`src/rtl/pacman_vga_timing_pkg.sv`:
```
// pacman_vga_timing_pkg
//   Shared constants for the Pacman display timing block.
//   - 800x600@60 raster constants (40 MHz pixel clock): active area,
//     porches, sync widths, totals and sync polarity.
//   - Pacman game field dimensions (224x288 game pixels).
//   - Helper that computes the centring offset of a scaled window.
package pacman_vga_timing_pkg;

  // 800x600@60 raster
  localparam int VGA_H_ACTIVE = 800;
  localparam int VGA_H_FP     = 40;
  localparam int VGA_H_SYNC   = 128;
  localparam int VGA_H_BP     = 88;
  localparam int VGA_H_TOTAL  = VGA_H_ACTIVE + VGA_H_FP + VGA_H_SYNC + VGA_H_BP;

  localparam int VGA_V_ACTIVE = 600;
  localparam int VGA_V_FP     = 1;
  localparam int VGA_V_SYNC   = 4;
  localparam int VGA_V_BP     = 23;
  localparam int VGA_V_TOTAL  = VGA_V_ACTIVE + VGA_V_FP + VGA_V_SYNC + VGA_V_BP;

  localparam bit VGA_SYNC_POL = 1'b1;

  // Pacman game field
  localparam int PACMAN_H_VISIBLE_AREA = 224;
  localparam int PACMAN_V_VISIBLE_AREA = 288;
  localparam int PACMAN_SCALE          = 2;

  // Spare room around a scaled window; negative means it does not fit.
  function automatic int win_slack(input int active, input int game, input int scale);
    return active - game * scale;
  endfunction

endpackage

```
`src/rtl/pacman_sync_delay.sv`:
```
// pacman_sync_delay
//   Fixed-depth shift register used to line up the sync/enable outputs
//   with downstream registered pipeline stages.
//   Parameters: DEPTH (stages, >= 1), WIDTH (bits), RST_VAL (value loaded
//   into every stage while reset is asserted).
//   Ports:
//     clk   in          clock
//     rst_n in          asynchronous active-low reset
//     din   in  [WIDTH] data entering the first stage
//     dout  out [WIDTH] data leaving the last stage (DEPTH cycles later)
module pacman_sync_delay
  import pacman_vga_timing_pkg::*;
#(
  parameter int               DEPTH   = 2,
  parameter int               WIDTH   = 1,
  parameter logic [WIDTH-1:0] RST_VAL = '0
) (
  input  logic             clk,
  input  logic             rst_n,
  input  logic [WIDTH-1:0] din,
  output logic [WIDTH-1:0] dout
);

  logic [WIDTH-1:0] stage_q [DEPTH];
  logic [WIDTH-1:0] stage_d [DEPTH];

  always_comb begin
    stage_d[0] = din;
    for (int i = 1; i < DEPTH; i++) begin
      stage_d[i] = stage_q[i-1];
    end
  end

  always_ff @(posedge clk or negedge rst_n) begin
    if (!rst_n) begin
      for (int i = 0; i < DEPTH; i++) begin
        stage_q[i] <= RST_VAL;
      end
    end else begin
      for (int i = 0; i < DEPTH; i++) begin
        stage_q[i] <= stage_d[i];
      end
    end
  end

  assign dout = stage_q[DEPTH-1];

endmodule

```
`src/rtl/pacman_vga_timing.sv`:
```
// pacman_vga_timing
//   Raster timing generator for the Pacman renderer. Produces 800x600@60
//   VGA timing from a single 40 MHz pixel clock and centres the game field
//   (GAME_W x GAME_H, scaled by SCALE in both axes) inside the visible area.
//   Every output is registered; the outputs after clock edge n describe
//   raster position n, with the first edge after reset describing (0,0).
//
//   Ports:
//     clk             in   pixel clock
//     rst_n           in   asynchronous active-low reset
//     hsync           out  horizontal sync, SYNC_POL when active
//     vsync           out  vertical sync, SYNC_POL when active
//     display_enabled out  position inside the visible area
//     game_pix_stb    out  position inside the scaled game window
//     frame_stb       out  one-cycle pulse at position (0,0)
//     sx              out  game column, 0 outside the game window
//     sy              out  game row, 0 outside the game window
//
//   Build option: PACMAN_TIMING_PIPE_EN
//     When defined, hsync, vsync and display_enabled are delayed by two
//     extra cycles to match the renderer's sprite-hit and RGB registers.
//     sx, sy, game_pix_stb and frame_stb keep their single-register timing.
module pacman_vga_timing
  import pacman_vga_timing_pkg::*;
#(
  parameter int H_ACTIVE = VGA_H_ACTIVE,
  parameter int H_FP     = VGA_H_FP,
  parameter int H_SYNC   = VGA_H_SYNC,
  parameter int H_BP     = VGA_H_BP,
  parameter int V_ACTIVE = VGA_V_ACTIVE,
  parameter int V_FP     = VGA_V_FP,
  parameter int V_SYNC   = VGA_V_SYNC,
  parameter int V_BP     = VGA_V_BP,
  parameter bit SYNC_POL = VGA_SYNC_POL,
  parameter int SCALE    = PACMAN_SCALE,
  parameter int GAME_W   = PACMAN_H_VISIBLE_AREA,
  parameter int GAME_H   = PACMAN_V_VISIBLE_AREA
) (
  input  logic                      clk,
  input  logic                      rst_n,
  output logic                      hsync,
  output logic                      vsync,
  output logic                      display_enabled,
  output logic                      game_pix_stb,
  output logic                      frame_stb,
  output logic [$clog2(GAME_W)-1:0] sx,
  output logic [$clog2(GAME_H)-1:0] sy
);

  localparam int H_TOTAL = H_ACTIVE + H_FP + H_SYNC + H_BP;
  localparam int V_TOTAL = V_ACTIVE + V_FP + V_SYNC + V_BP;
  localparam int H_SLACK = win_slack(H_ACTIVE, GAME_W, SCALE);
  localparam int V_SLACK = win_slack(V_ACTIVE, GAME_H, SCALE);
  localparam int H_OFF   = H_SLACK / 2;
  localparam int V_OFF   = V_SLACK / 2;

  localparam int HW   = $clog2(H_TOTAL);
  localparam int VW   = $clog2(V_TOTAL);
  localparam int SXW  = $clog2(GAME_W);
  localparam int SYW  = $clog2(GAME_H);
  localparam int SUBW = (SCALE > 1) ? $clog2(SCALE) : 1;

  // Sized compare points so every comparison is width-matched.
  localparam logic [HW-1:0]   H_LAST    = HW'(H_TOTAL - 1);
  localparam logic [HW-1:0]   H_ACT_END = HW'(H_ACTIVE);
  localparam logic [HW-1:0]   H_WIN_LO  = HW'(H_OFF);
  localparam logic [HW-1:0]   H_WIN_HI  = HW'(H_OFF + GAME_W * SCALE - 1);
  localparam logic [HW-1:0]   H_SYN_LO  = HW'(H_ACTIVE + H_FP);
  localparam logic [HW-1:0]   H_SYN_HI  = HW'(H_ACTIVE + H_FP + H_SYNC - 1);
  localparam logic [VW-1:0]   V_LAST    = VW'(V_TOTAL - 1);
  localparam logic [VW-1:0]   V_ACT_END = VW'(V_ACTIVE);
  localparam logic [VW-1:0]   V_WIN_LO  = VW'(V_OFF);
  localparam logic [VW-1:0]   V_WIN_HI  = VW'(V_OFF + GAME_H * SCALE - 1);
  localparam logic [VW-1:0]   V_SYN_LO  = VW'(V_ACTIVE + V_FP);
  localparam logic [VW-1:0]   V_SYN_HI  = VW'(V_ACTIVE + V_FP + V_SYNC - 1);
  localparam logic [SUBW-1:0] SUB_LAST  = SUBW'(SCALE - 1);

  if (H_SLACK < 0) begin : g_bad_h_fit
    $error("pacman_vga_timing: scaled game width does not fit in H_ACTIVE");
  end
  if (V_SLACK < 0) begin : g_bad_v_fit
    $error("pacman_vga_timing: scaled game height does not fit in V_ACTIVE");
  end

  // Raster position: h_q/v_q is the position the next edge will describe.
  logic [HW-1:0]   h_q, h_d;
  logic [VW-1:0]   v_q, v_d;
  // Game coordinate of the current position plus the sub-pixel phase.
  logic [SXW-1:0]  sx_cur_q, sx_cur_d;
  logic [SYW-1:0]  sy_cur_q, sy_cur_d;
  logic [SUBW-1:0] hsub_q, hsub_d;
  logic [SUBW-1:0] vsub_q, vsub_d;

  logic            hsync_q, hsync_d;
  logic            vsync_q, vsync_d;
  logic            de_q, de_d;
  logic            game_q, game_d;
  logic            frame_q, frame_d;
  logic [SXW-1:0]  sx_q, sx_d;
  logic [SYW-1:0]  sy_q, sy_d;

  logic h_last, v_last;
  logic in_h_win, in_v_win, in_h_win_nxt, in_v_win_nxt;

  always_comb begin
    h_last = (h_q == H_LAST);
    v_last = (v_q == V_LAST);
    h_d    = h_last ? '0 : h_q + 1'b1;
    v_d    = v_q;
    if (h_last) begin
      v_d = v_last ? '0 : v_q + 1'b1;
    end
  end

  always_comb begin
    in_h_win     = (h_q >= H_WIN_LO) && (h_q <= H_WIN_HI);
    in_v_win     = (v_q >= V_WIN_LO) && (v_q <= V_WIN_HI);
    in_h_win_nxt = (h_d >= H_WIN_LO) && (h_d <= H_WIN_HI);
    in_v_win_nxt = (v_d >= V_WIN_LO) && (v_d <= V_WIN_HI);
  end

  // Column tracking. Entering or leaving the window clears the column, so
  // sx starts at 0 on every window line and can never run past GAME_W-1.
  always_comb begin
    sx_cur_d = '0;
    hsub_d   = '0;
    if (in_h_win && in_h_win_nxt) begin
      if (hsub_q == SUB_LAST) begin
        sx_cur_d = sx_cur_q + 1'b1;
      end else begin
        sx_cur_d = sx_cur_q;
        hsub_d   = hsub_q + 1'b1;
      end
    end
  end

  // Row tracking only moves at the end of a line.
  always_comb begin
    sy_cur_d = sy_cur_q;
    vsub_d   = vsub_q;
    if (h_last) begin
      sy_cur_d = '0;
      vsub_d   = '0;
      if (in_v_win && in_v_win_nxt) begin
        if (vsub_q == SUB_LAST) begin
          sy_cur_d = sy_cur_q + 1'b1;
        end else begin
          sy_cur_d = sy_cur_q;
          vsub_d   = vsub_q + 1'b1;
        end
      end
    end
  end

  always_comb begin
    de_d    = (h_q < H_ACT_END) && (v_q < V_ACT_END);
    game_d  = in_h_win && in_v_win;
    frame_d = (h_q == '0) && (v_q == '0);
    hsync_d = ((h_q >= H_SYN_LO) && (h_q <= H_SYN_HI)) ? SYNC_POL : ~SYNC_POL;
    vsync_d = ((v_q >= V_SYN_LO) && (v_q <= V_SYN_HI)) ? SYNC_POL : ~SYNC_POL;
    sx_d    = game_d ? sx_cur_q : '0;
    sy_d    = game_d ? sy_cur_q : '0;
  end

  always_ff @(posedge clk or negedge rst_n) begin
    if (!rst_n) begin
      h_q      <= '0;
      v_q      <= '0;
      sx_cur_q <= '0;
      sy_cur_q <= '0;
      hsub_q   <= '0;
      vsub_q   <= '0;
      hsync_q  <= ~SYNC_POL;
      vsync_q  <= ~SYNC_POL;
      de_q     <= 1'b0;
      game_q   <= 1'b0;
      frame_q  <= 1'b0;
      sx_q     <= '0;
      sy_q     <= '0;
    end else begin
      h_q      <= h_d;
      v_q      <= v_d;
      sx_cur_q <= sx_cur_d;
      sy_cur_q <= sy_cur_d;
      hsub_q   <= hsub_d;
      vsub_q   <= vsub_d;
      hsync_q  <= hsync_d;
      vsync_q  <= vsync_d;
      de_q     <= de_d;
      game_q   <= game_d;
      frame_q  <= frame_d;
      sx_q     <= sx_d;
      sy_q     <= sy_d;
    end
  end

  assign game_pix_stb = game_q;
  assign frame_stb    = frame_q;
  assign sx           = sx_q;
  assign sy           = sy_q;

`ifdef PACMAN_TIMING_PIPE_EN
  pacman_sync_delay #(
    .DEPTH   (2),
    .WIDTH   (3),
    .RST_VAL ({~SYNC_POL, ~SYNC_POL, 1'b0})
  ) u_sync_delay (
    .clk   (clk),
    .rst_n (rst_n),
    .din   ({hsync_q, vsync_q, de_q}),
    .dout  ({hsync, vsync, display_enabled})
  );
`else
  assign hsync           = hsync_q;
  assign vsync           = vsync_q;
  assign display_enabled = de_q;
`endif

endmodule

```
`config.mk`:
```
export PLATFORM = asap7
export DESIGN_NAME = pacman_vga_timing
export DESIGN_NICKNAME = d
export VERILOG_FILES = /design/src/rtl/pacman_vga_timing_pkg.sv /design/src/rtl/pacman_sync_delay.sv /design/src/rtl/pacman_vga_timing.sv
export SDC_FILE = /design/constraint.sdc
export NUM_CORES = 1
export LEC_CHECK = 0
export BUFFER_PORTS_ARGS = -buffer_cell BUFx4_ASAP7_75t_R
export CORE_UTILIZATION = 40
export CORNER = WC
export CTS_CLUSTER_DIAMETER = 25
export DETAILED_ROUTE_END_ITERATION = 12
export PLACE_DENSITY_LB_ADDON = 0.25
export SYNTH_ARGS = -nofsm -noshare
export SYNTH_HDL_FRONTEND = slang
export SYNTH_SLANG_ARGS = --single-unit
```
`constraint.sdc`:
```
# times in ps, capacitances in fF
create_clock -name clk -period 740 [get_ports clk]
set_clock_uncertainty 15 [all_clocks]
set_input_delay 37 -clock clk [delete_from_list [all_inputs] [get_ports clk]]
set_output_delay 37 -clock clk [all_outputs]
set_load 5 [all_outputs]
```
==> results_dict.tcl, run 1 <==
set metrics [dict create \
    crit_chain "OR4x1, OR5x1, OR4x1, XOR2x2, AOI211x1, OA21x2, AO21x1, AO32x1" \
    ys.flop_type "DFFASRHQNx1" \
    critPathMostFrequentCell "OR4x1" \
    postLayoutCoreUtil 0.466 \
    tightest_slew_ps 157 \
    yosysMostFrequentCell "DFFASRHQNx1" \
    grt_max_degree 63 \
    drc 0 \
    cp-start-kind "flop" \
    ys_types 30 \
    grt_first_pass_wirelength_um 1180 \
    critPathSlowestCell "DFFASRHQNx1" \
    clock_latency_ps 94 \
    async_flop_share 1.00 \
    vias_per_cell 5.92 \
    core_area_sq_um 111 \
    fin_ws_ps 55.1 \
    dp_hpwl_um 480 \
    cts_root_buf "BUFx2" \
    p_per_area_nw_per_um2 1780 \
    drt_iter0_drc 70 \
    netlist.area_leader.share 0.521 \
    num_vias 2735 \
    hold_slack_ps 1.43 \
    max_slew_margin 0.508 \
    ios 24 \
    hold_class "in2async" \
    fmax_mhz 1460 \
    fin_area_sq_um 51.9 \
    clk_path_buf_depth 2 \
    ys_warn_count 1 \
    timing.final.crit_period_ps 685 \
    p_leak_nw 574 \
    post-cts-setup-buffers 0 \
    cp_max_fo 19 \
    grt_pass1_vias 2567 \
    initial_utilization 0.404 \
    std_cell_rows 39 \
    port_buffers 23 \
    gp_congestion 0.521 \
    numCtsBuffers 9 \
    end_kind "flop" \
    rr_endpoint "sy_cur_q[0]" \
    wirelength_um 682 \
    dpl_cell_area_sq_um 50.3 \
    htree_levels 3 \
    critPathMaxStageDelay_ps 128 \
    synth_top_cell_by_area "DFFASRHQNx1" \
    slew_violations 0 \
    grt_usage 0.0568 \
    pre_cts_slack_ps 66.5 \
    final_nets 381 \
    cts_tree "built" \
    dieArea_sq_um 159 \
    die_h_um 12.6 \
    status "finished, final reports clean" \
    max_cap_viol_count 0 \
    drt-wirelength-per-cell_um 1.48 \
    postCtsHoldBufs 3 \
    synth_area_leaders "DFFASRHQNx1 52%, XOR2x2 4.6%, AND3x1 4.5%" \
    synth_area_sq_um 45.1 \
    min_period_over_period 0.926 \
    drtPass1Iterations 5 \
    cts_sinks 62 \
    crit_type "reg2reg" \
    worstReg2RegStart "h_q[0]" \
    drive_gt1_frac 0.253 \
    clk_pin_slew_ps 48 \
    synth_common_cells "62 x DFFASRHQNx1, 44 x INVx1, 23 x AND3x1" \
    gr-total-overflow 0 \
    crit_required_ps 792 \
    setup_tns_ps 0 \
    fp.dieW_um 12.6 \
    hold_violations 0 \
    arrival_ps 737 \
    setup_viol 0 \
    rr_worst_depth 8 \
    synth_area_per_cell_sq_um 0.151 \
    rrSetupSlack_ps 55 \
    irDropWorstVdd_mv 0.988 \
    num_antenna_cells 0 \
    rsz0062_at_grt "no" \
    syn-instance-count 298 \
    area_delta_synth_final_pct 15.2 \
    antenna_left 0 \
    synth_seq_cells 62 \
    seq_area_frac_synth 0.521 \
]
how the worst max path moves through the flow:
stage / depth (start not counted) / slack (ps) / end / startpoint
2_1_floorplan: 12 / 89 / sy_cur_q[2] / h_q[0]
3_3_place_gp: 8 / 75 / sy_cur_q[7] / h_q[0]
3_5_place_dp: 8 / 66 / sy_cur_q[7] / h_q[0]
6_report: 8 / 55 / sy_cur_q[0] / h_q[0]
5_1_grt: 8 / 37 / sy_cur_q[3] / h_q[0]
4_1_cts: 8 / 59 / sy_cur_q[3] / h_q[0]
worst max-delay path, delay by kind of cell (launching register included):
kind,cells,cell delay [ps]
DFF,1,128
AOI/OAI and AO/OA,4,171
xor gates and xnor gates,1,48
and+or+nand+nor,3,292
through the flow:
step / power [mW] / instances
after floorplan: 0.0468 / 359
after global placement: 0.0484 / 443
after detailed placement: 0.0484 / 443
after CTS: 0.0938 / 462
after global routing: 0.0971 / 462
final: 0.0924 / 462
sequential cells by signal (all words and copies together), names as in the netlist:
name / count
display_enabled: 1
frame_stb: 1
game_pix_stb: 1
h_q: 11
hsub_q: 1
hsync: 1
sx: 8
sx_cur_q: 8
sy: 9
sy_cur_q: 9
v_q: 10
vsub_q: 1
vsync: 1
per-layer routing:
metal | GRT usage | wire, um | up-vias
M6 | 0 | 0 | 0
M2 | 0.123 | 276 | 1547
M7 | 0 | 0 | -
M1 | - | - | 1071
M3 | 0.114 | 344 | 103
M5 | 0.0204 | 15 | 0
M4 | 0.0220 | 45 | 14
logic make-up (layout without fill, tap and decap cells):
kind of cell	after synthesis	after routing	share of synthesized area
flops	62	62	0.521
other cells	1	62	0.000970
simple gates	115	115	0.234
compound gates	39	39	0.0922
buf+inv	65	90	0.0944
xor+xnor	16	16	0.0569
final cells by class:
class / count / area [sq um]
fillers: 583 / 59.5
flip-flops and latches: 62 / 23.5
multi-input cells: 170 / 17.3
repair buffers: 30 / 2.96
tie cells: 62 / 2.71
well taps: 78 / 2.27
inverters: 44 / 1.92
clock buffers: 13 / 1.08
clock inverters: 3 / 0.219
report_power, final:
group / switching (mW) / internal [mW]
clock network: 0.0268 / 0.0183
registers: 0 / 0.0431
logic: 0.00323 / 0.000392
total: 0.0300 / 0.0618
placed cells by master, fill, tap and decap left out, types with 7 or more instances in the layout:
cell type	Yosys	layout
DFFASRHQNx1	62	62
TIEHIx1	1	62
INVx1	44	44
AND3x1	23	23
BUFx4	0	23
NOR2x1	19	19
BUFx2	2	18
OR3x1	15	15
AND2x2	14	14
AO21x1	14	14
XOR2x2	13	13
OR2x2	12	12
OAI21x1	10	10
NAND2x1	10	10
AO32x1	9	9
OR4x1	7	7
Power figures use the tool's default switching activity.
==> run 2, diff against run 1 <==
--- a/config.mk
+++ b/config.mk
@@ -8,6 +8,7 @@
 export BUFFER_PORTS_ARGS = -buffer_cell BUFx4_ASAP7_75t_R
 export CORE_UTILIZATION = 40
 export CORNER = WC
+export CTS_BUF_LIST = BUFx4_ASAP7_75t_R BUFx8_ASAP7_75t_R
 export CTS_CLUSTER_DIAMETER = 25
 export DETAILED_ROUTE_END_ITERATION = 12
 export PLACE_DENSITY_LB_ADDON = 0.25
==> run 2 against run 1 <==
Effect of this change: clock power increased by 13%; cell count is the same; via count shrank 0.22%; sequential cell count did not move; critical endpoint is now sy_cur_q[1]; largest power group unchanged.
==> results_dict.tcl, run 2 (synthesized netlist as in run 1, its figures left out) <==
set metrics [dict create \
    num_antenna_cells 0 \
    die_h_um 12.6 \
    std_cell_rows 39 \
    crit_required_ps 786 \
    gr-total-overflow 0 \
    grt_usage 0.0569 \
    clk_pin_slew_ps 31 \
    worstReg2RegStart "h_q[0]" \
    critPathSlowestCell "DFFASRHQNx1" \
    rr_endpoint "sy_cur_q[1]" \
    grt_use_m4 0.0220 \
    status "finished, final reports clean" \
    irDropWorstVdd_mv 0.953 \
    ios 24 \
    area_delta_synth_final_pct 15.5 \
    reg_top3 "h_q: 11 flops, v_q: 10 flops" \
    num-fill-cells 579 \
    crit_chain "OR4x1, OR5x1, OR4x1, XOR2x2, AOI211x1, OA21x2, AO21x1, AO32x1" \
    regArea_sq_um 23.5 \
    grt_max_degree 61 \
    cp_max_fo 19 \
    dp_hpwl_um 480 \
    cp-start-kind "flop" \
    initial_utilization 0.404 \
    rsz0062_at_grt "no" \
    critPathMaxStageDelay_ps 123 \
    core_area_sq_um 111 \
    numCtsBuffers 9 \
    slew_violations 0 \
    timing.final.crit_period_ps 682 \
    port_buffers 23 \
    crit_type "reg2reg" \
    fmax_mhz 1470 \
    max_slew_margin 0.365 \
    end_kind "flop" \
    post-cts-setup-buffers 0 \
    multi_input_area_sq_um 17.3 \
    drtPass1Iterations 4 \
    tightest_slew_ps 203 \
    max_cap_viol_count 0 \
    setup_viol 0 \
    grt_pass1_vias 2567 \
    wirelength_um 679 \
    rrSetupSlack_ps 58 \
    antenna_left 0 \
    dieArea_sq_um 159 \
    cts_sinks 62 \
    num_vias 2729 \
    use_m2 0.123 \
    cts_tree "built" \
    drc 0 \
    cts_root_buf "BUFx4" \
    rr_worst_depth 8 \
    drt_iter0_drc 103 \
    gp_congestion 0.521 \
    drt-wirelength-per-cell_um 1.47 \
    clk_path_buf_depth 2 \
    clock_latency_ps 90 \
    m3_usage 0.113 \
    fin_ws_ps 58.0 \
    largest_register "h_q" \
    drive_gt1_frac 0.253 \
    postCtsHoldBufs 3 \
    largest_register_ffs 11 \
    p_per_area_nw_per_um2 1890 \
    layout_common_cells "62 x DFFASRHQNx1, 62 x TIEHIx1, 44 x INVx1, 35 x BUFx4, 23 x AND3x1" \
    hold_class "in2async" \
    grt.busiest_layer "M2" \
    critPathMostFrequentCell "OR4x1" \
    min_period_over_period 0.922 \
    grt_first_pass_wirelength_um 1180 \
    vias_per_cell 5.91 \
    cts_resized 0 \
    hold_violations 0 \
    htree_levels 3 \
    pre_cts_slack_ps 66.5 \
    m4WireLength_um 40 \
    wl_m2_um 280 \
    final_nets 381 \
    setup_tns_ps 0 \
    fp.dieW_um 12.6 \
    p_leak_nw 576 \
    arrival_ps 728 \
    wl_m3_um 341 \
]
run 2: how the worst max path moves through the flow:
stage | start | to | slack (ps) | depth (start not counted)
3_3_place_gp | h_q[0] | sy_cur_q[7] | 75 | 8
6_report | h_q[0] | sy_cur_q[1] | 58 | 8
4_1_cts | h_q[0] | sy_cur_q[1] | 63 | 8
2_1_floorplan | h_q[0] | sy_cur_q[2] | 89 | 12
5_1_grt | h_q[0] | sy_cur_q[3] | 41 | 8
3_5_place_dp | h_q[0] | sy_cur_q[7] | 66 | 8
run 2: power breakdown:
part	switching [mW]	total, mW	internal [mW]
combinational	0.00323	0.00393	0.000264
sequential	0	0.0434	0.0433
clock	0.0268	0.0511	0.0242
total	0.0300	0.0984	0.0678
run 2: area by class of cell:
type	count	share of cell area
Tap cell	78	0.0437
Clock inverter	4	0.00532
Multi-Input combinational cell	170	0.332
Clock buffer	12	0.0235
Tie cell	62	0.0521
Inverter	44	0.0370
Sequential cell	62	0.452
Timing Repair Buffer	30	0.0549
run 2: metrics by stage:
| stage | area, sq um | util | cells | hold WS (ps) | power (mW) |
|---|---|---|---|---|---|
| 2_1_floorplan | 47.7 | - | 359 | -6.25 | 0.0468 |
| 3_3_place_gp | 50.3 | 0.452 | 443 | 76.5 | 0.0484 |
| 3_5_place_dp | 50.3 | 0.452 | 443 | 78.3 | 0.0484 |
| 4_1_cts | 52.1 | 0.467 | 462 | 20.5 | 0.0998 |
| 5_1_grt | 52.1 | 0.467 | 462 | 21.6 | 0.103 |
| 6_report | 52.1 | 0.467 | 462 | 19.1 | 0.0984 |
run 2: worst max-delay path, delay by kind of cell, from the launching register on:
family           cells  cell delay, ps
flip-flops           1             123
XOR/XNOR             1              48
AO/OA/AOI/OAI        4             170
AND/OR/NAND/NOR      3             292
run 2: per-layer routing:
metal | vias to the layer above | share of wire
M3 | 100 | 0.50
M2 | 1542 | 0.41
M4 | 16 | 0.059
M1 | 1071 | -
M6 | 0 | 0
M5 | 0 | 0.024
M7 | - | 0
==> run 3, diff against run 2 <==
--- a/config.mk
+++ b/config.mk
@@ -6,11 +6,14 @@
 export NUM_CORES = 1
 export LEC_CHECK = 0
 export BUFFER_PORTS_ARGS = -buffer_cell BUFx4_ASAP7_75t_R
+export CELL_PAD_IN_SITES_DETAIL_PLACEMENT = 1
+export CELL_PAD_IN_SITES_GLOBAL_PLACEMENT = 1
 export CORE_UTILIZATION = 40
 export CORNER = WC
 export CTS_BUF_LIST = BUFx4_ASAP7_75t_R BUFx8_ASAP7_75t_R
 export CTS_CLUSTER_DIAMETER = 25
 export DETAILED_ROUTE_END_ITERATION = 12
+export GPL_TIMING_DRIVEN = 0
 export PLACE_DENSITY_LB_ADDON = 0.25
 export SYNTH_ARGS = -nofsm -noshare
 export SYNTH_HDL_FRONTEND = slang
==> run 3 against run 2 <==
Effect of this change: worst hold slack improved by 0.87 ps; die area unchanged; final area increased by 4.1%; clock power increased by 6.3%; cell count increased by 3.7%; critical path depth increased by 3; sequential share of layout area decreased by 1.8 points; count of clock-buffer cells in the layout decreased by 1; first-iteration DRC count increased by 1.9%; global-route usage increased by 0.47 points; critical path type unchanged; largest power group unchanged.
==> results_dict.tcl, run 3 (synthesized netlist as in run 1, its figures left out) <==
set metrics [dict create \
    rsz0062_at_grt "no" \
    reg_top3 "h_q: 11 flops, v_q: 10 flops" \
    layout_common_cells "62 x DFFASRHQNx1, 62 x TIEHIx1, 44 x INVx1, 33 x BUFx4, 23 x AND3x1" \
    crit_type "reg2reg" \
    gp_congestion 0.504 \
    clock_latency_ps 90 \
    area_delta_synth_final_pct 20.2 \
    grt_first_pass_wirelength_um 1280 \
    end_kind "flop" \
    cts_resized 0 \
    final_nets 398 \
    arrival_ps 731 \
    max_cap_viol_count 0 \
    drive_gt1_frac 0.284 \
    drtPass1Iterations 4 \
    grt_max_degree 60 \
    clk_path_buf_depth 2 \
    core_area_sq_um 111 \
    crit_chain "OR4x1, BUFx6f, OR4x1, OR5x1, AND3x1, AOI211x1, OA21x2, BUFx6f, AO21x1, AO32x1, BUFx3" \
    dieArea_sq_um 159 \
    num_antenna_cells 0 \
    slew_violations 0 \
    max_slew_margin 0.344 \
    die_h_um 12.6 \
    wl_m3_um 388 \
    largest_register "h_q" \
    timing.final.crit_period_ps 685 \
    hold_class "in2async" \
    clk_pin_slew_ps 35 \
    htree_levels 3 \
    initial_utilization 0.404 \
    min_period_over_period 0.925 \
    p_leak_nw 660 \
    dp_hpwl_um 522 \
    wirelength_um 741 \
    wl_m2_um 299 \
    tightest_slew_ps 210 \
    m4WireLength_um 33 \
    stdcell_count 479 \
    hold_violations 0 \
    largest_register_ffs 11 \
    drt-wirelength-per-cell_um 1.55 \
    grt_pass1_vias 2885 \
    setup_tns_ps 0 \
    post-cts-setup-buffers 0 \
    fmax_mhz 1460 \
    drt_iter0_drc 105 \
    port_buffers 23 \
    grt_usage 0.0616 \
    vias_per_cell 5.99 \
    gr-total-overflow 0 \
    crit_required_ps 786 \
    p_per_area_nw_per_um2 1880 \
    critPathSlowestCell "DFFASRHQNx1" \
    cp_max_fo 10 \
    numCtsBuffers 9 \
    drc 0 \
    std_cell_rows 39 \
    ios 24 \
    fp.dieW_um 12.6 \
    critPathMaxStageDelay_ps 124 \
    status "finished, final reports clean" \
    cts_tree "built" \
    cts_root_buf "BUFx4" \
    cts_sinks 62 \
    setup_viol 0 \
    antenna_left 0 \
    cp-start-kind "flop" \
    dp_cells 460 \
    num_vias 2868 \
    irDropWorstVdd_mv 1.07 \
]
## run 3: final cells by class
class	instances	area, sq um
clock buffers	11	1.20
flip-flops and latches	62	23.5
clock inverters	5	0.408
repair buffers	26	2.57
inverters	44	1.92
plain buffers	21	2.33
fillers	744	57.3
tie cells	62	2.71
well taps	78	2.27
multi-input cells	170	17.3
## run 3: per-stage QoR
stage	power, mW	instance area [sq um]	util	setup WS (ps)	hold slack [ps]
2_1_floorplan	0.0468	47.7	-	88.9	-6.25
3_3_place_gp	0.0485	52.4	0.470	64.3	76.9
3_5_place_dp	0.0485	52.4	0.470	63.1	77.4
4_1_cts	0.103	54.2	0.486	54.2	18.6
5_1_grt	0.106	54.2	0.486	39.1	24.4
6_report	0.102	54.2	0.486	55.2	20.0
## run 3: metal layers
metal	track usage	vias to the layer above	share of wire
M1	-	1105	-
M2	0.135	1654	0.40
M3	0.128	86	0.52
M4	0.0173	23	0.045
M5	0.0212	0	0.027
M6	0	0	0
M7	0	-	0
## run 3: power by group
| part | total, mW | internal, mW | switching, mW |
|---|---|---|---|
| sequential | 0.0434 | 0.0433 | 0 |
| combinational | 0.00406 | 0.000264 | 0.00328 |
| clock | 0.0543 | 0.0250 | 0.0293 |
| total | 0.102 | 0.0685 | 0.0326 |
## run 3: worst paths after layout
check / depth (start not counted) / endpoint / slack, ps / start
hold reg to reg: 1 / sx[7] / 76 / sx_cur_q[7]
setup reg to reg: 11 / sy_cur_q[1] / 55 / h_q[0]
min in group clk: 1 / sx[7] / 76 / sx_cur_q[7]
max in group asynchronous: 4 / sy_cur_q[8] / 574 / rst_n
hold / removal: 3 / sx[5] / 20 / rst_n
setup / recovery: 11 / sy_cur_q[1] / 55 / h_q[0]
## run 3: worst max-delay path: cells and delay by family, from the launching register on
kind                   cells  cell delay [ps]
and+or+nand+nor            4              293
AOI/OAI and AO/OA          4              126
DFF                        1              124
buffers and inverters      3               93
## run 3: repair_timing
item	in CTS	in global routing
setup endpoints to repair	0	0
hold buffers	3	0
hold endpoints to repair	62	0
